==> src/rtl/gpr_wb_arbiter.sv <==
// Write-back arbiter for the single GPR write port: ALU vs load path with aging,
// one-cycle registered write slot, and a per-register pending scoreboard for decode.
module gpr_wb_arbiter #(
  parameter int unsigned REG_NUM    = 32,
  parameter int unsigned ADDR_W     = 5,
  parameter int unsigned DATA_W     = 32,
  parameter int unsigned STARVE_MAX = 3
) (
  input  logic              clk,
  input  logic              reset,
  input  logic              alu_req,
  input  logic [ADDR_W-1:0] alu_addr,
  input  logic [DATA_W-1:0] alu_data,
  output logic              alu_gnt,
  input  logic              mem_req,
  input  logic [ADDR_W-1:0] mem_addr,
  input  logic [DATA_W-1:0] mem_data,
  output logic              mem_gnt,
  input  logic              issue_valid,
  input  logic [ADDR_W-1:0] issue_addr,
  input  logic [ADDR_W-1:0] rd_addr_0,
  input  logic [ADDR_W-1:0] rd_addr_1,
  output logic              hazard_0,
  output logic              hazard_1,
  output logic              gpr_we_,
  output logic [ADDR_W-1:0] gpr_wr_addr,
  output logic [DATA_W-1:0] gpr_wr_data
);

  localparam int unsigned CNT_W = (STARVE_MAX > 0) ? $clog2(STARVE_MAX + 1) : 1;
  localparam logic [CNT_W-1:0] STARVE_LIM = CNT_W'(STARVE_MAX);

  logic [CNT_W-1:0]   starve_cnt;
  logic               starved;
  logic               commit;
  logic [REG_NUM-1:0] pending;
  logic [REG_NUM-1:0] pending_nxt;

  function automatic logic in_range(input logic [ADDR_W-1:0] a);
    return 32'(a) < REG_NUM;
  endfunction

  assign starved = (starve_cnt == STARVE_LIM);
  assign commit  = ~gpr_we_;

  always_comb begin
    alu_gnt = 1'b0;
    mem_gnt = 1'b0;
    if (!reset) begin
      if (alu_req && (!mem_req || starved)) alu_gnt = 1'b1;
      else if (mem_req)                     mem_gnt = 1'b1;
    end
  end

  // Clear first, then set, so a same-edge issue to the committing register wins.
  always_comb begin
    pending_nxt = pending;
    if (commit && in_range(gpr_wr_addr))
      pending_nxt[gpr_wr_addr] = 1'b0;
    if (issue_valid && in_range(issue_addr))
      pending_nxt[issue_addr] = 1'b1;
  end

  // The commit cycle masks the hazard because the register file forwards on read.
  always_comb begin
    hazard_0 = in_range(rd_addr_0) && pending[rd_addr_0] &&
               !(commit && (gpr_wr_addr == rd_addr_0));
    hazard_1 = in_range(rd_addr_1) && pending[rd_addr_1] &&
               !(commit && (gpr_wr_addr == rd_addr_1));
  end

  always_ff @(posedge clk or posedge reset) begin
    if (reset) begin
      gpr_we_     <= 1'b1;
      gpr_wr_addr <= '0;
      gpr_wr_data <= '0;
      starve_cnt  <= '0;
      pending     <= '0;
    end else begin
      gpr_we_ <= ~(alu_gnt | mem_gnt);
      if (alu_gnt) begin
        gpr_wr_addr <= alu_addr;
        gpr_wr_data <= alu_data;
      end else if (mem_gnt) begin
        gpr_wr_addr <= mem_addr;
        gpr_wr_data <= mem_data;
      end
      if (!alu_req || alu_gnt)
        starve_cnt <= '0;
      else if (!starved)
        starve_cnt <= starve_cnt + 1'b1;
      pending <= pending_nxt;
    end
  end

endmodule

==> config.mk <==
export PLATFORM = ihp-sg13g2
export DESIGN_NAME = gpr_wb_arbiter
export DESIGN_NICKNAME = d
export VERILOG_FILES = /design/src/rtl/gpr_wb_arbiter.sv
export SDC_FILE = /design/constraint.sdc
export NUM_CORES = 1
export LEC_CHECK = 0
export ABC_AREA = 1
export BUFFER_PORTS_ARGS = -buffer_cell sg13g2_buf_2
export CORE_MARGIN = 20
export CORE_UTILIZATION = 53
export DETAILED_ROUTE_END_ITERATION = 12
export PLACE_DENSITY_LB_ADDON = 0.1
export SYNTH_ARGS = -nofsm -noshare
export SYNTH_HDL_FRONTEND = slang
export SYNTH_SLANG_ARGS = --single-unit
==> constraint.sdc <==
create_clock -name clk -period 2.9 [get_ports clk]
set_clock_uncertainty 0.15 [all_clocks]
set_input_delay 0.29 -clock clk [delete_from_list [all_inputs] [get_ports clk]]
set_output_delay 0.29 -clock clk [all_outputs]
set_load 0.03 [all_outputs]
==> impl_metrics.py, run 1 <==
metrics = {
    "sta": {
        "period_minus_slack_ns": 2.16,
        "finalCritPeriodShare_pct": 74.4,
        "drv_fanout": 1,
        "setup_viol": 0,
        "slew_headroom_pct": 82.3,
        "tightest_slew_ns": 0.444,
        "fmax_ghz": 0.463,
        "rsz0062_at_grt": "false",
        "finalHoldViolations": 0,
        "timing.hold.ws_ns": 0.0420,
        "tns_ns": 0,
        "drv_slew": 0,
    },
    "logic_synthesis": {
        "syn_inst": 545,
        "ys_seq_elements": 72,
        "netlist_area_mm2": 0.00760,
        "synth_nets": 639,
        "yosysSeqAreaShare_pct": 46.4,
        "yosys_warnings": 1,
        "avgSynthCellArea_um2": 13.9,
        "ys_types": 24,
    },
    "detailed_routing": {
        "wl_per_cell_um": 26.9,
        "vias_per_cell": 6.08,
        "first_pass_iters": 5,
        "drt_wl_total_mm": 20.4,
        "ant_nets": 0,
        "post-route-drc-count": 0,
        "drt_iter0_drc": 295,
        "num_vias": 4606,
    },
    "final_layout": {
        "final_cell_mix": "buf_2, o21ai_1, inv_1",
        "drive_above_1_share_pct": 21.3,
        "fin_nets": 845,
        "n_fill_cell": 624,
        "regArea_mm2": 0.00353,
        "antenna_cells": 0,
        "multiInputGateArea_mm2": 0.00309,
        "layout.cells.non_filler": 757,
        "mostFrequentLayoutCell": "buf_2",
        "area_growth_pct": 29.8,
    },
    "placed_design": {
        "dp_cells": 684,
        "hpwl_mm": 15.9,
        "portBuffers": 135,
        "routabilityCongestion": 0.574,
    },
    "clock_network": {
        "cts-root-buf": "buf_4",
        "path_clk_slew_ns": 0.03,
        "cts_tree": "built",
        "cts_resized": 0,
        "hold_buffers": 47,
        "cts_made_buffers": 17,
        "cts.sinks": 72,
        "clk_latency_ns": 0.33,
        "clockBufferDepth": 2,
        "htreeDepth": 4,
        "postCtsSetupRepairBufs": 0,
    },
    "critical_path": {
        "startpoint_type": "flip-flop",
        "critPathRequiredTime_ns": 2.96,
        "setup.worst_path.class": "flip-flop to flip-flop",
        "critPathArrivalTime_ns": 2.22,
        "timing.rr.start": "starve_cnt[1]",
        "endpoint_kind": "flip-flop",
        "startpoint": "starve_cnt[1]",
        "path_max_fanout": 8,
    },
    "global_route": {
        "antenna_found_initial": 0,
        "grt_pass1_vias": 4670,
        "overflow": 0,
        "grt_pass1_wl_mm": 31.7,
        "grt_util_all_layers_pct": 10.9,
        "grt_max_degree": 17,
    },
    "floorplanning": {
        "die-area_mm2": 0.0255,
        "coreArea_mm2": 0.0136,
        "ios": 136,
        "start_util_pct": 56.1,
        "num_rows": 30,
        "die_h_um": 160,
        "die_x_um": 160,
        "taps": 0,
    },
    "run_status": {
        "violations": "max-fanout violations",
        "outcome": "complete, but fails checks",
    },
    "power": {
        "ir_drop_mv": 6.16,
        "p_leak_uw": 0.305,
        "p_per_area_mw_per_mm2": 329,
    },
    "min_path": {
        "min-delay-start": "mem_addr[4]",
        "holdCritPathClass": "primary input to flip-flop",
    },
    "run": {
        "drv_cap": 0,
    },
}
## synth_stat cells
cell type / count / area share [%]
o21ai_1: 100 / 12
inv_1: 89 / 6.4
nand2_1: 85 / 8.1
dfrbpq_1: 72 / 46
nand3_1: 72 / 8.6
a22oi_1: 26 / 3.7
nor2_1: 19 / 1.8
a221oi_1: 12 / 2.3
buf_1: 10 / 0.96
buf_2: 9 / 1.1
buf_4: 8 / 1.5
buf_8: 8 / 2.5
a21oi_1: 6 / 0.72
inv_2: 6 / 0.57
nor2b_1: 5 / 0.60
nand2b_1: 4 / 0.48
xnor2_1: 3 / 0.57
nand3b_1: 2 / 0.33
nand4_1: 2 / 0.29
nor2_2: 2 / 0.29
xor2_1: 2 / 0.38
a21o_1: 1 / 0.17
a21oi_2: 1 / 0.19
nor3_1: 1 / 0.12
## routing by layer
layer / track usage [%] / wire length, µm
Metal2: 27.6 / 10400
Metal3: 17.0 / 9080
Metal4: 0.0529 / 917
Metal5: 0 / 7
## final timing paths
kind	endpoint	slack, ns	cells past startpoint
max in group asynchronous	pending[31]	1.70	5
min in group asynchronous	gpr_wr_data[11]	0.10	2
setup / recovery	gpr_wr_data[27]	0.74	9
hold reg to reg	pending[29]	0.15	2
setup reg to reg	gpr_wr_data[27]	0.74	9
hold / removal	gpr_wr_addr[4]	0.04	3
## critical path: stages, from the launching register on
cell           delay (ns)
dfrbpq_1             0.20
a21o_1               0.15
nand3_1              0.26
inv_2                0.16
nor2_2               0.09
buf_1                0.14
buf_1                0.17
buf_1                0.15
a221oi_1             0.15
dlygate4sd3_1        0.41
## per-stage QoR
step	util, %	instance area [µm²]	worst slack, ns	power, µW
2_1_floorplan	-	7600	0.551	2220
3_3_place_gp	63.8	8650	1.16	2460
3_5_place_dp	63.8	8650	1.02	2490
4_1_cts	72.7	9850	0.803	3240
5_1_grt	72.8	9870	0.593	3390
6_report	72.8	9870	0.742	3240
## report_power, final
group | switching (µW) | internal (µW)
Sequential | 142 | 1670
Combinational | 441 | 295
Clock | 269 | 423
## cell families after synthesis
group / after synthesis / share of synthesized area [%]
xor gates and xnor gates: 5 / 0.955
AOI/OAI and AO/OA: 146 / 19.0
and+or+nand+nor: 192 / 20.6
DFF: 72 / 46.4
buffers and inverters: 130 / 13.0
## registers in the layout, summed over array words and instances, names as in the netlist
name	flops
starve_cnt	2
gpr_wr_addr	5
gpr_we_	1
gpr_wr_data	32
pending	32
## cell type report
class                   instances  share of cell area (%)
clock buffers                  17                    3.97
repair buffers                222                    23.2
inverters                      95                    5.35
flip-flops and latches         72                    35.7
multi-input cells             343                    31.3
clock inverters                 8                   0.441
(Power assumes the default switching activity.)
==> inputs of run 2 (changes only) <==
--- a/config.mk
+++ b/config.mk
@@ -8,7 +8,7 @@
 export ABC_AREA = 1
 export BUFFER_PORTS_ARGS = -buffer_cell sg13g2_buf_2
 export CORE_MARGIN = 20
-export CORE_UTILIZATION = 53
+export CORE_UTILIZATION = 48
 export DETAILED_ROUTE_END_ITERATION = 12
 export PLACE_DENSITY_LB_ADDON = 0.1
 export SYNTH_ARGS = -nofsm -noshare
==> constraint.sdc (replaced) <==
create_clock -name clk -period 1.8 [get_ports clk]
set_clock_uncertainty 0.15 [all_clocks]
set_input_delay 0.18 -clock clk [delete_from_list [all_inputs] [get_ports clk]]
set_output_delay 0.18 -clock clk [all_outputs]
set_load 0.03 [all_outputs]
==> run 2 against run 1 <==
Net effect:
- the flow still finishes with violations (max-fanout violations)
- hold slack better by 0.032 ns
- total power increased by 67%
- non-clock buffer count increased by 40
- highest routed layer unchanged
==> impl_metrics.py, run 2 (synthesized netlist as in run 1, its figures left out) <==
metrics = {
    "critical_path": {
        "critPathArrivalTime_ns": 1.79,
        "cpMostUsedCell": "buf_2",
        "worstReg2RegEnd": "gpr_wr_data[10]",
        "critPathSlowestCell": "dlygate4sd3_1",
        "timing.rr.start": "starve_cnt[1]",
        "endpoint_kind": "flip-flop",
        "max_stage_delay_ns": 0.39,
        "rrSetupSlack_ns": 0.08,
        "startpoint_type": "flip-flop",
        "cp_cell_sequence": "a21o_1, nand3_1, buf_2, inv_2, nor2_2, buf_2, buf_1, a22oi_1, dlygate4sd3_1",
        "setup.worst_path.class": "flip-flop to flip-flop",
        "critPathRequiredTime_ns": 1.86,
        "r2r_cells": 9,
        "path_max_fanout": 7,
    },
    "global_route": {
        "grt_max_degree": 17,
        "overflow": 0,
        "antenna_found_initial": 0,
        "grt_pass1_wl_mm": 34.5,
        "grt_util_all_layers_pct": 11.0,
        "grt_pass1_vias": 4740,
    },
    "sta": {
        "setup_viol": 0,
        "timing.hold.ws_ns": 0.0743,
        "finalHoldViolations": 0,
        "drv_slew": 0,
        "fmax_ghz": 0.580,
        "slew_headroom_pct": 81.7,
        "period_minus_slack_ns": 1.72,
        "tightest_slew_ns": 0.459,
        "finalCritPeriodShare_pct": 95.7,
        "drv_fanout": 1,
    },
    "floorplanning": {
        "die_h_um": 166,
        "num_rows": 32,
        "die-area_mm2": 0.0275,
        "ios": 136,
        "die_x_um": 166,
        "taps": 0,
        "coreArea_mm2": 0.0152,
        "start_util_pct": 50.2,
    },
    "detailed_routing": {
        "vias_per_cell": 6.10,
        "post-route-drc-count": 0,
        "ant_nets": 0,
        "wl_metal3_mm": 9.91,
        "num_vias": 4864,
        "first_pass_iters": 5,
        "wl_per_cell_um": 28.6,
        "drt_wl_total_mm": 22.8,
        "drt_iter0_drc": 270,
        "wl_metal4_um": 999,
        "wl_metal2_mm": 11.8,
    },
    "clock_network": {
        "path_clk_slew_ns": 0.03,
        "htreeDepth": 4,
        "cts_tree": "built",
        "clk_latency_ns": 0.33,
        "cts-root-buf": "buf_4",
        "clockBufferDepth": 2,
        "cts_made_buffers": 17,
        "cts.sinks": 72,
    },
    "final_layout": {
        "top_regs": "gpr_wr_data (32), pending (32), gpr_wr_addr (5)",
        "antenna_cells": 0,
        "multiInputGateArea_mm2": 0.00309,
        "post-route-util_pct": 69.0,
        "drive_above_1_share_pct": 21.2,
        "design_area_mm2": 0.0105,
        "mostFrequentLayoutCell": "buf_2",
        "fin_nets": 885,
        "area_growth_pct": 37.7,
        "n_fill_cell": 762,
        "regArea_mm2": 0.00353,
        "final_cell_mix": "buf_2, o21ai_1, inv_1",
    },
    "run_status": {
        "outcome": "complete, but fails checks",
        "violations": "max-fanout violations",
    },
    "min_path": {
        "min-delay-start": "issue_addr[0]",
        "hold_end": "pending[31]",
        "holdCritPathClass": "primary input to flip-flop",
        "hold_depth": 3,
    },
    "run": {
        "drv_cap": 0,
    },
    "power": {
        "power_uw": 5430,
        "p_per_area_mw_per_mm2": 519,
        "ir_drop_mv": 8.22,
        "p_leak_uw": 0.371,
    },
    "placed_design": {
        "routabilityCongestion": 0.585,
        "place_area_mm2": 0.00869,
        "hpwl_mm": 16.4,
        "portBuffers": 135,
    },
}
run 2: cell types whose count changed in the layout (fill, tap and decap cells not counted):
cell	before	now
buf_2	135	142
inv_2	6	7
dlygate4sd3_1	48	80
buf_1	39	40
inv_1	97	96
run 2: critical path, delay by kind of cell (launching register included):
family                 cells  cell delay [ns]
AOI/OAI and AO/OA          2             0.23
buffers and inverters      5             0.83
DFF                        1             0.19
and+or+nand+nor            2             0.20
run 2: cell type report:
class | instances | share of cell area (%)
Inverter | 95 | 5.06
Multi-Input combinational cell | 343 | 29.5
Sequential cell | 72 | 33.7
Timing Repair Buffer | 262 | 27.6
Clock buffer | 17 | 3.75
Clock inverter | 8 | 0.416
run 2: worst max path at each step:
stage                       start         endpoint  slack [ns]  cells past startpoint
floorplan                   reset   gpr_wr_data[0]        0.21                      7
global placement     rd_addr_1[2]         hazard_1        0.36                     10
detailed placement          reset  gpr_wr_data[20]        0.34                      8
CTS                 starve_cnt[1]  gpr_wr_data[20]        0.03                      8
global route        starve_cnt[1]  gpr_wr_data[10]       -0.03                      9
finish              starve_cnt[1]  gpr_wr_data[10]        0.08                      9
run 2: repair_timing:
action,CTS,global route
endpoints found under the hold margin,68,0
hold buffers,80,0
setup endpoints to repair,0,32
setup buffers,0,3
resized for setup,0,5
run 2: per-stage QoR:
step	TNS (ns)	setup WS [ns]	std cells
after CTS	0	0.0324	794
final	0	0.0765	797
after global placement	0	0.358	689
after detailed placement	0	0.344	689
after global routing	-0.171	-0.0319	797
after floorplan	0	0.213	545
run 2: report_power, final:
| part | switching (µW) | total [µW] | internal (µW) |
|---|---|---|---|
| combinational | 747 | 1340 | 591 |
| sequential | 249 | 2940 | 2700 |
| clock | 467 | 1150 | 683 |
run 2: metal layers:
metal	share of wire [%]	track usage [%]	vias up
Metal5	0.11	0	-
Metal2	52	28.5	2309
Metal4	4.4	0.211	2
Metal3	44	16.7	185
Metal1	-	-	2368
